### src/rtl/mem_port_arbiter.sv
// ---------------------------------------------------------------------------
// mem_port_arbiter
//
// Purpose:
//   Shares the single unified memory port of the multicycle core between its
//   two requesters: instruction fetch and data access (load/store). Requests
//   are arbitrated round-robin, the winning request is latched onto the
//   memory port for the whole access, memory may insert wait states through
//   mem_ready, and a watchdog ends an access with a bus error if memory
//   never answers. The requester is told it has finished through a one-cycle
//   *_done pulse.
//
// Parameters:
//   ADDR_W   address width
//   DATA_W   data width (DATA_W/8 byte strobes)
//   TIMEOUT  max ACCESS cycles without mem_ready before a bus error (>= 1)
//
// Ports:
//   clk, resetn                 clock (rising edge), async active-low reset
//   if_req/if_addr              fetch request, held until if_done
//   if_gnt/if_done/if_rdata     fetch owns port / completion pulse / word
//   d_req/d_we/d_addr/d_wdata/d_wstrb
//                               data request (store when d_we=1)
//   d_gnt/d_done/d_rdata        data owns port / completion pulse / word
//   bus_err                     qualifies a *_done pulse: access timed out
//   mem_valid/mem_we/mem_addr/mem_wdata/mem_wstrb
//                               request towards memory
//   mem_rdata/mem_ready         response from memory
// ---------------------------------------------------------------------------
module mem_port_arbiter #(
    parameter int ADDR_W  = 32,
    parameter int DATA_W  = 32,
    parameter int TIMEOUT = 15
) (
    input  logic                clk,
    input  logic                resetn,
    input  logic                if_req,
    input  logic [ADDR_W-1:0]   if_addr,
    output logic                if_gnt,
    output logic                if_done,
    output logic [DATA_W-1:0]   if_rdata,
    input  logic                d_req,
    input  logic                d_we,
    input  logic [ADDR_W-1:0]   d_addr,
    input  logic [DATA_W-1:0]   d_wdata,
    input  logic [DATA_W/8-1:0] d_wstrb,
    output logic                d_gnt,
    output logic                d_done,
    output logic [DATA_W-1:0]   d_rdata,
    output logic                bus_err,
    output logic                mem_valid,
    output logic                mem_we,
    output logic [ADDR_W-1:0]   mem_addr,
    output logic [DATA_W-1:0]   mem_wdata,
    output logic [DATA_W/8-1:0] mem_wstrb,
    input  logic [DATA_W-1:0]   mem_rdata,
    input  logic                mem_ready
);

    localparam int STRB_W = DATA_W / 8;
    // Counter only has to reach TIMEOUT-1
    localparam int CNT_W = (TIMEOUT > 1) ? $clog2(TIMEOUT) : 1;
    localparam logic [CNT_W-1:0] LAST_CNT = CNT_W'(TIMEOUT - 1);

    typedef enum logic [1:0] {
        IDLE   = 2'd0,
        ACCESS = 2'd1,
        DONE   = 2'd2
    } state_t;

    state_t           state;
    logic             owner_data;
    logic             last_data;
    logic [CNT_W-1:0] wait_cnt;
    logic             pick_data;

    // Round-robin choice: data wins when it is the only requester, or when
    // both request and fetch was the previous owner.
    assign pick_data = d_req & (~if_req | ~last_data);

    // Single FSM; every output is a register so nothing glitches towards
    // memory or the control unit.
    always_ff @(posedge clk or negedge resetn) begin
        if (!resetn) begin
            state      <= IDLE;
            owner_data <= 1'b0;
            last_data  <= 1'b1;
            wait_cnt   <= '0;
            if_gnt     <= 1'b0;
            if_done    <= 1'b0;
            if_rdata   <= '0;
            d_gnt      <= 1'b0;
            d_done     <= 1'b0;
            d_rdata    <= '0;
            bus_err    <= 1'b0;
            mem_valid  <= 1'b0;
            mem_we     <= 1'b0;
            mem_addr   <= '0;
            mem_wdata  <= '0;
            mem_wstrb  <= '0;
        end else begin
            case (state)
                IDLE: begin
                    if (if_req || d_req) begin
                        state      <= ACCESS;
                        owner_data <= pick_data;
                        last_data  <= pick_data;
                        wait_cnt   <= '0;
                        mem_valid  <= 1'b1;
                        if_gnt     <= ~pick_data;
                        d_gnt      <= pick_data;
                        if (pick_data) begin
                            mem_addr  <= d_addr;
                            mem_we    <= d_we;
                            mem_wdata <= d_wdata;
                            // Byte enables only mean something on a store
                            mem_wstrb <= d_we ? d_wstrb : {STRB_W{1'b0}};
                        end else begin
                            mem_addr  <= if_addr;
                            mem_we    <= 1'b0;
                            mem_wdata <= '0;
                            mem_wstrb <= '0;
                        end
                    end
                end

                ACCESS: begin
                    if (mem_ready) begin
                        state     <= DONE;
                        mem_valid <= 1'b0;
                        if_done   <= ~owner_data;
                        d_done    <= owner_data;
                        if_rdata  <= owner_data ? '0 : mem_rdata;
                        // A store returns no data
                        d_rdata   <= (owner_data && !mem_we) ? mem_rdata : '0;
                        bus_err   <= 1'b0;
                    end else if (wait_cnt == LAST_CNT) begin
                        state     <= DONE;
                        mem_valid <= 1'b0;
                        if_done   <= ~owner_data;
                        d_done    <= owner_data;
                        if_rdata  <= '0;
                        d_rdata   <= '0;
                        bus_err   <= 1'b1;
                    end else begin
                        wait_cnt <= wait_cnt + CNT_W'(1);
                    end
                end

                DONE: begin
                    state    <= IDLE;
                    if_gnt   <= 1'b0;
                    d_gnt    <= 1'b0;
                    if_done  <= 1'b0;
                    d_done   <= 1'b0;
                    if_rdata <= '0;
                    d_rdata  <= '0;
                    bus_err  <= 1'b0;
                end

                default: begin
                    state <= IDLE;
                end
            endcase
        end
    end

endmodule

### config.mk
export PLATFORM = ihp-sg13g2
export DESIGN_NAME = mem_port_arbiter
export DESIGN_NICKNAME = d
export VERILOG_FILES = /design/src/rtl/mem_port_arbiter.sv
export SDC_FILE = /design/constraint.sdc
export NUM_CORES = 1
export LEC_CHECK = 0
export ABC_AREA = 1
export ABC_CLOCK_PERIOD_IN_PS = 900
export CAP_MARGIN = 20
export CORE_MARGIN = 20
export CORE_UTILIZATION = 25
export CTS_BUF_LIST = sg13g2_buf_8
export CTS_CLUSTER_DIAMETER = 30
export DETAILED_ROUTE_END_ITERATION = 10
export DONT_BUFFER_PORTS = 1
export MAX_ROUTING_LAYER = Metal4
export SYNTH_ARGS = -nofsm -noshare
export SYNTH_HDL_FRONTEND = slang
export SYNTH_SLANG_ARGS = --single-unit
### constraint.sdc
create_clock -name clk -period 0.9 [get_ports clk]
set_input_delay 0.18 -clock clk [delete_from_list [all_inputs] [get_ports clk]]
set_output_delay 0.18 -clock clk [all_outputs]
set_load 0.05 [all_outputs]
### ihp-sg13g2_excerpts/config.mk
# From ihp-sg13g2/config.mk (excerpt)
# The design's config.mk overrides what is set with ?=.
export DONT_USE_CELLS += \
sg13g2_lgcp_1 \
sg13g2_sighold \
sg13g2_slgcp_1 \
sg13g2_dfrbp_2
export MIN_ROUTING_LAYER    ?= Metal2
export MAX_ROUTING_LAYER    ?= Metal5
### ihp-sg13g2_excerpts/tech.lef
# From ihp-sg13g2/lef/sg13g2_tech.lef (excerpt)
LAYER Metal1
  TYPE ROUTING ;
  DIRECTION HORIZONTAL ;
  PITCH 0.42 ;
  WIDTH 0.16 ;
END Metal1
LAYER Metal2
  TYPE ROUTING ;
  DIRECTION VERTICAL ;
  PITCH 0.48 ;
  WIDTH 0.20 ;
END Metal2
LAYER Metal3
  TYPE ROUTING ;
  DIRECTION HORIZONTAL ;
  PITCH 0.42 ;
  WIDTH 0.20 ;
END Metal3
LAYER Metal4
  TYPE ROUTING ;
  DIRECTION VERTICAL ;
  PITCH 0.48 ;
  WIDTH 0.20 ;
END Metal4
LAYER Metal5
  TYPE ROUTING ;
  DIRECTION HORIZONTAL ;
  PITCH 0.42 ;
  WIDTH 0.20 ;
END Metal5
# From ihp-sg13g2/lef/sg13g2_stdcell.lef (excerpt)
SITE CoreSite
  CLASS CORE ;
  SIZE 0.48 BY 3.78 ;
END CoreSite
### ihp-sg13g2_excerpts/setRC.tcl
# From ihp-sg13g2/setRC.tcl (excerpt)
# kohm/um and pF/um, for estimates until the routed wires are extracted.
set_layer_rc -layer Metal2 -resistance 2.53519E-03 -capacitance 1.69121E-04
set_layer_rc -layer Metal3 -resistance 1.54329E-03 -capacitance 1.82832E-04
set_layer_rc -layer Metal4 -resistance 6.31424E-04 -capacitance 1.66454E-04
set_layer_rc -layer Metal5 -resistance 6.84051E-04 -capacitance 8.57431E-05
set_wire_rc -signal -resistance 2.07259E-03 -capacitance 1.73072E-04
set_wire_rc -clock -resistance 2.48603E-03 -capacitance 1.44812E-04
### ihp-sg13g2_excerpts/cells.lib
/* An excerpt, not the whole library; the values are those that the flow read. Cells: for some kinds
   of gate, the type with the most instances after synthesis. Some cells of the worst setup path
   after synthesis are included. Some of that path's arcs have their delay table, in full.
   Everything else is left out. */
/* ihp-sg13g2/lib/sg13g2_stdcell_typ_1p20V_25C.lib */
library (sg13g2_stdcell_typ_1p20V_25C) {
  delay_model : table_lookup;
  capacitive_load_unit (1,pf);
  leakage_power_unit : "1pW";
  time_unit : "1ns";
  voltage_unit : "1V";
  nom_temperature : 25;
  nom_voltage : 1.2;
  operating_conditions (sg13g2_stdcell_typ_1p20V_25C) {
    process : 1;
    temperature : 25;
    voltage : 1.2;
  }
  lu_table_template (TIMING_DELAY_7x7ds1) {
    variable_1 : input_net_transition;
    variable_2 : total_output_net_capacitance;
  }
  cell (sg13g2_buf_2) {
    area : 9.072;
    pin (X) {
      direction : "output";
      function : "A";
      max_capacitance : 0.6;
      timing () {
        related_pin : "A";
        timing_sense : positive_unate;
        timing_type : combinational;
        cell_rise (TIMING_DELAY_7x7ds1) {
          index_1 ("0.0186, 0.0966, 0.174, 0.3294, 0.6408, 1.263, 2.5074");
          index_2 ("0.001, 0.0468, 0.078, 0.1296, 0.216, 0.36, 0.6");
          values ( \
            "0.0560683, 0.126202, 0.169967, 0.241918, 0.362315, 0.562233, 0.895548", \
            "0.0935084, 0.164723, 0.20844, 0.280341, 0.400506, 0.601202, 0.934418", \
            "0.117733, 0.190429, 0.234213, 0.306203, 0.42641, 0.626761, 0.960431", \
            "0.152792, 0.229717, 0.272788, 0.344359, 0.46425, 0.664215, 0.997503", \
            "0.200937, 0.287749, 0.330368, 0.401223, 0.520785, 0.719891, 1.05289", \
            "0.26609, 0.368462, 0.411913, 0.48229, 0.601108, 0.800279, 1.13212", \
            "0.354724, 0.48041, 0.528316, 0.600564, 0.719995, 0.917843, 1.24889" \
          );
        }
      }
    }
    pin (A) {
      direction : "input";
      capacitance : 0.00261926;
    }
  }
  cell (sg13g2_dfrbpq_1) {
    area : 48.9888;
    cell_leakage_power : 510.516;
    pin (Q) {
      direction : "output";
      function : "IQ";
      max_capacitance : 0.3;
    }
    pin (CLK) {
      direction : "input";
      capacitance : 0.00276968;
    }
    pin (D) {
      direction : "input";
      capacitance : 0.00141962;
    }
    pin (RESET_B) {
      direction : "input";
      capacitance : 0.00508666;
    }
    ff (IQ,IQN) {
      clear : "RESET_B'";
      clocked_on : "CLK";
      next_state : "D";
    }
  }
  cell (sg13g2_inv_1) {
    area : 5.4432;
    cell_leakage_power : 63.0032;
    pin (Y) {
      direction : "output";
      function : "!(A)";
      max_capacitance : 0.3;
    }
    pin (A) {
      direction : "input";
      capacitance : 0.00286745;
    }
  }
  cell (sg13g2_nand2_1) {
    area : 7.2576;
    cell_leakage_power : 81.2456;
    pin (Y) {
      direction : "output";
      function : "!(A*B)";
      max_capacitance : 0.3;
    }
    pin (A) {
      direction : "input";
      capacitance : 0.00288593;
    }
    pin (B) {
      direction : "input";
      capacitance : 0.00297812;
    }
  }
  cell (sg13g2_nand3_1) {
    area : 9.072;
    pin (Y) {
      direction : "output";
      function : "!(A*B*C)";
      max_capacitance : 0.3;
      timing () {
        related_pin : "A";
        timing_sense : negative_unate;
        timing_type : combinational;
        cell_rise (TIMING_DELAY_7x7ds1) {
          index_1 ("0.0186, 0.0966, 0.174, 0.3294, 0.6408, 1.263, 2.5074");
          index_2 ("0.001, 0.0234, 0.039, 0.0648, 0.108, 0.18, 0.3");
          values ( \
            "0.0256186, 0.0893872, 0.132626, 0.204086, 0.323584, 0.523091, 0.854981", \
            "0.0492942, 0.132368, 0.176997, 0.248766, 0.368561, 0.568178, 0.900278", \
            "0.0610425, 0.166523, 0.216295, 0.290763, 0.410918, 0.610094, 0.942383", \
            "0.0764684, 0.219743, 0.282208, 0.3685, 0.496372, 0.6983, 1.03041", \
            "0.093772, 0.296743, 0.380926, 0.493789, 0.64748, 0.868578, 1.20932", \
            "0.109851, 0.394886, 0.516224, 0.669968, 0.874703, 1.14801, 1.53438", \
            "0.116703, 0.512206, 0.685813, 0.909425, 1.19502, 1.56868, 2.06045" \
          );
        }
      }
    }
    pin (A) {
      direction : "input";
      capacitance : 0.00287977;
    }
    pin (B) {
      direction : "input";
      capacitance : 0.00300949;
    }
    pin (C) {
      direction : "input";
      capacitance : 0.00297917;
    }
  }
  cell (sg13g2_nor2_1) {
    area : 7.2576;
    cell_leakage_power : 82.9235;
    pin (Y) {
      direction : "output";
      function : "!(A+B)";
      max_capacitance : 0.3;
    }
    pin (A) {
      direction : "input";
      capacitance : 0.00304068;
    }
    pin (B) {
      direction : "input";
      capacitance : 0.00291906;
    }
  }
  cell (sg13g2_o21ai_1) {
    area : 9.072;
    cell_leakage_power : 126.64;
    pin (Y) {
      direction : "output";
      function : "!((A1+A2)*B1)";
      max_capacitance : 0.3;
    }
    pin (A1) {
      direction : "input";
      capacitance : 0.00337155;
    }
    pin (A2) {
      direction : "input";
      capacitance : 0.0033406;
    }
    pin (B1) {
      direction : "input";
      capacitance : 0.00320963;
    }
  }
}
After elaboration in Yosys (flattened, before gate mapping)
Index checks and enable logic that the tools add are counted.
- add/subtract/negate cells: 1
- equality and inequality tests: 7
- multiplexer cells: 37
- bitwise logic cells: 6
- reductions and logical operators: 13
- operators with widths (operator ; number):
    $mux W32 ; 7
    $pmux W32 S2 ; 2
    $mux W4 ; 5
    $mux W1 ; 12
    $pmux W1 S2 ; 6
    $pmux W4 S2 ; 1
    $reduce_and A2 Y1 ; 4
    $mux W2 ; 3
    $ne A2 B2 Y1 const B ; 3
    $reduce_bool A2 Y1 ; 3
    $add A4 B1 Y4 const B ; 1
    $eq A4 B4 Y1 const B ; 1
    $not A1 Y1 ; 4
    $pmux W2 S2 ; 1
    $reduce_and A4 Y1 ; 1
    $ne A3 B3 Y1 const B ; 1
    $reduce_and A3 Y1 ; 1
    $eq A2 B1 Y1 const B ; 1
    $eq A2 B2 Y1 const B ; 1
    $logic_not A2 Y1 ; 1
    $and A1 B1 Y1 ; 1
    $logic_and A1 B1 Y1 ; 1
    $logic_not A1 Y1 ; 1
    $logic_or A1 B1 Y1 ; 1
    $or A1 B1 Y1 ; 1
- flip-flop bits (word level): 147
- bits of input ports: 138
- output and inout port bits: 139
- logic and storage cells: 80

Longest topological paths before layout
- depth after elaboration: 6
- mapped depth: 10
- depth with buffers taken out: 7

Least setup slack after synthesis
Ideal clock, no wire load.
- kind: reg-to-reg
- start: register state[1]
- end: register mem_addr[16]
- data arrival time: 834 ps
- required time: 779 ps
- path slack: -55 ps
- stages on the path, launching flop included: 9
- buffers on the path: 3
- path through: dfrbpq_1 > nor2_1 > buf_2 > o21ai_1 > buf_2 > nor2_2 > buf_8 > nand2_1 > nand3_1
- longest elaborated chain between the ends: 2
- RTL lines (what ; RTL line ; RTL):
    from (decl) ; 71 ; state_t state;
    from (signal assigned) ; 85 ; state <= IDLE;
    from (signal assigned) ; 105 ; state <= ACCESS;
    from (signal assigned) ; 129 ; state <= DONE;
    $logic_not A2 Y1 ; 102 ; case (state)
    $reduce_and A2 Y1 (no source line) ; -- ;
    to (signal assigned) ; 113 ; mem_addr <= d_addr;
    to (signal assigned) ; 119 ; mem_addr <= if_addr;
    to (decl) ; 53 ; output logic [ADDR_W-1:0] mem_addr,
No other way between the ends.
A chain may end at the register's enable or synchronous reset.

Worst setup path in the final report
- start: register state[0]
- end: register mem_addr[29]
The elaborated chain is that of the path after synthesis.

The excerpt's cells in the synthesized netlist
- cells by type (cell type ; number ; total area (µm²)):
    nand2_1 ; 266 ; 1930.5
    dfrbpq_1 ; 147 ; 7201.4
    nand3_1 ; 106 ; 961.6
    inv_1 ; 44 ; 239.5
    nor2_1 ; 40 ; 290.3
    o21ai_1 ; 37 ; 335.7
    buf_2 ; 17 ; 154.2
    other types (14) ; 117 ; 1355.4
    all cells ; 774 ; 12468.6

Worst setup path after synthesis, arc by arc
Ideal clock, no wire load.
- kind: reg-to-reg
- launch clock arrival: 0.0000 ns
- arcs (cell type ; arc ; edge in and out ; slew at the input (ns) ; fanout ; output load (pF) ; cell delay (ns)):
    dfrbpq_1 ; CLK -> Q ; rise -> fall ; 0.0000 ; 5 ; 0.0225 ; 0.1980
    nor2_1 ; B -> Y ; fall -> rise ; 0.0762 ; 1 ; 0.0027 ; 0.0629
    buf_2 ; A -> X ; rise -> rise ; 0.0522 ; 7 ; 0.0195 ; 0.1007
    o21ai_1 ; B1 -> Y ; rise -> fall ; 0.0519 ; 1 ; 0.0026 ; 0.0466
    buf_2 ; A -> X ; fall -> fall ; 0.0342 ; 4 ; 0.0144 ; 0.0864
    nor2_2 ; B -> Y ; fall -> rise ; 0.0356 ; 6 ; 0.0349 ; 0.1406
    buf_8 ; A -> X ; rise -> rise ; 0.1603 ; 10 ; 0.0293 ; 0.1254
    nand2_1 ; A -> Y ; rise -> fall ; 0.0345 ; 1 ; 0.0028 ; 0.0428
    nand3_1 ; A -> Y ; fall -> rise ; 0.0319 ; 1 ; 0.0014 ; 0.0309
- data arrival time: 0.8343 ns
- required time: 0.7793 ns
- path slack: -0.0550 ns

==> reports/qor.yml <==
synth_top_area_share_pct: 57.8
dieArea_mm2: 0.0693
fp-row-count: 58
crit_type: "reg -> reg"
register_area_mm2: 0.00721
tap_cells: 0
worstHoldPathType: "in -> async"
synth_ff_type: "dfrbpq_1"
coreArea_mm2: 0.0488
final_cells: 1123
grt_pass1_wl_um: 54800
syn_area_per_cell_um2: 16.1
grt_pass1_vias: 7037
pin_count: 277
tns_ps: -7100
rsz0062_at_grt: "yes"
place_hpwl_um: 24700
crit_arrival_ps: 1200
yosysTopAreaCell: "dfrbpq_1"
synth.most_common_cell: "nand2_1"
relSlewSlack_pct: 87.7
first_pass_iters: 7
grt_overflow_total: 0
h-tree-depth: 5
gp_congestion: 0.786
synth_cells: 774
cts_sinks: 147
seqPwrFrac_pct: 40.1
num_vias: 6733
multi_input_area_mm2: 0.00480
synthSimpleGateAreaFrac_pct: 31.6
finish.utilization_pct: 38.8
hold_viol_final: 12
internal_power_uw: 22900
fin_crit_sh_pct: 115
wire_per_inst_um: 34.5
final_nets: 1250
tightest_slew_ps: 308
synth_area_mm2: 0.0125
synth_nets: 912
synth_warnings: 1
switching_share_pct: 34.6
violations: "negative hold slack, max-fanout violations, negative setup slack"
drc: 0
synthToLayoutAreaGrowth_pct: 51.9
synthTopCellsByArea: "dfrbpq_1, nand2_1, nand3_1"
io_buffers: 0
cts_root_buf: "buf_8"
fin_ws_ps: -131
synth-seq-cells: 147
synth-compound-area-share_pct: 3.01
worstSkewPairLatency_ps: 300
timing.final.crit_period_ps: 1030
initial_utilization_pct: 25.5
synth.area.mux_share_pct: 0
max_cap_violations: 0
synth_xor_area_share_pct: 0.116
synth_comb_area_leader: "simple AND/OR/NAND/NOR gates"
max_freq_mhz: 970
wl_um: 38800
cts_inserted_buffers: 49
clkPwrFrac_pct: 17.8
cp_max_fo: 8
combinationalPowerShare_pct: 42.1
nFillCells: 2887
drv_fanout: 1
setup_viol: 138
drive_above_1_share_pct: 37.0
synth-seq-area-share_pct: 57.8
fin_worst_skew_ps: 5.38
die_x_um: 263
switchingPower_uw: 12200
grt_antenna_before_repair: 0
worst_hold_slack_ps: -3.96
cp-start-kind: "register"
end_kind: "register"
power_leakage_uw: 2.07
status: "finished, violations left"
maxSlewViolCount: 0
dpl.cell_count: 926
path_clk_slew_ps: 30
ir_drop_mv: 41.0
cp.required_ps: 1070
routed_via_density: 6.00
synthTopCellsByCount: "nand2_1, dfrbpq_1, nand3_1"
grt_start_max_net_pins: 148
antennaDiodeCount: 0
ant_nets: 0
clockBufferDepth: 3
grt_util_all_layers_pct: 9.76
ys_types: 21
power_density_mw_per_mm2: 1850
die_h_um: 263
drt_iter0_markers: 362
cts_tree: "built"
## final cells by class
class / count / area share (%)
clock buffers: 49 / 6.10
inverters: 47 / 1.54
repair buffers: 343 / 28.6
flip-flops and latches: 147 / 38.0
multi-input cells: 524 / 25.4
clock inverters: 13 / 0.374
## worst paths after layout
path / start / endpoint / slack, ps / cells after the start
min: resetn / mem_addr[9] / -4 / 0
max reg2reg: state[0] / mem_addr[29] / -130 / 8
min reg2reg: d_gnt / d_gnt / 280 / 2
min in group clk: if_addr[17] / mem_addr[17] / 0 / 2
max in group asynchronous: resetn / d_rdata[29] / 750 / 0
max: state[0] / mem_addr[29] / -130 / 8
## per-layer routing
metal | wire length, um | track usage, %
Metal5 | 0 | -
Metal4 | 2160 | 0.747
Metal3 | 17200 | 11.3
Metal2 | 19400 | 16.8
## flip-flops by register name, indices dropped and copies added (netlist names), 2 cells and up
name,flops
d_rdata,32
if_rdata,32
mem_addr,32
mem_wdata,32
mem_wstrb,4
state,2
wait_cnt,4
## timing repair
item	4_1_cts	5_1_grt
pin swaps	20	21
hold buffers	116	2
endpoints found under the hold margin	100	4
gates resized for setup	226	89
setup buffers	15	8
endpoints found under the setup margin	223	158
## through the flow
step	instance area [um2]	total power, uW	setup slack [ps]
2_1_floorplan	12500	21000	-33.7
3_3_place_gp	14000	24600	-88.7
3_5_place_dp	14000	24800	-113
4_1_cts	18300	33900	-80.7
5_1_grt	18900	36500	-182
6_report	18900	35100	-131
## layout by cell type (no fill, tap or decap), types with 32 or more instances in the layout
master	n
dfrbpq_1	144
buf_1	33
nand2_2	158
nand2_1	140
nor2_1	35
buf_2	113
nand3_1	106
inv_1	54
dlygate4sd3_1	118
o21ai_1	37
nand4_1	32
buf_8	86
## kinds of logic (layout without fill, tap and decap cells)
| logic type | after synthesis | in the layout |
|---|---|---|
| flip-flops | 147 | 147 |
| XOR/XNOR | 1 | 1 |
| AND/OR/NAND/NOR | 482 | 482 |
| AO/OA/AOI/OAI | 41 | 41 |
| buffers and inverters | 103 | 452 |
## power groups by stage
| stage | Clock (uW) | Combinational (uW) | Sequential [uW] |
|---|---|---|---|
| CTS | 6310 | 13500 | 14000 |
| finish | 6240 | 14800 | 14100 |
| floorplan | 0 | 4020 | 17000 |
| global placement | 0 | 10700 | 13900 |
| global route | 6630 | 15600 | 14300 |
| detailed placement | 0 | 10800 | 13900 |
## worst max-delay path, stage by stage, from the launching register on
cell and delay, ps:
dfrbpq_2 200, nor2_2 70, o21ai_1 100, buf_8 110
nor2_2 100, buf_8 120, buf_16 80, nand2_2 60
nand3_1 70
Power figures use the tool's default switching activity.
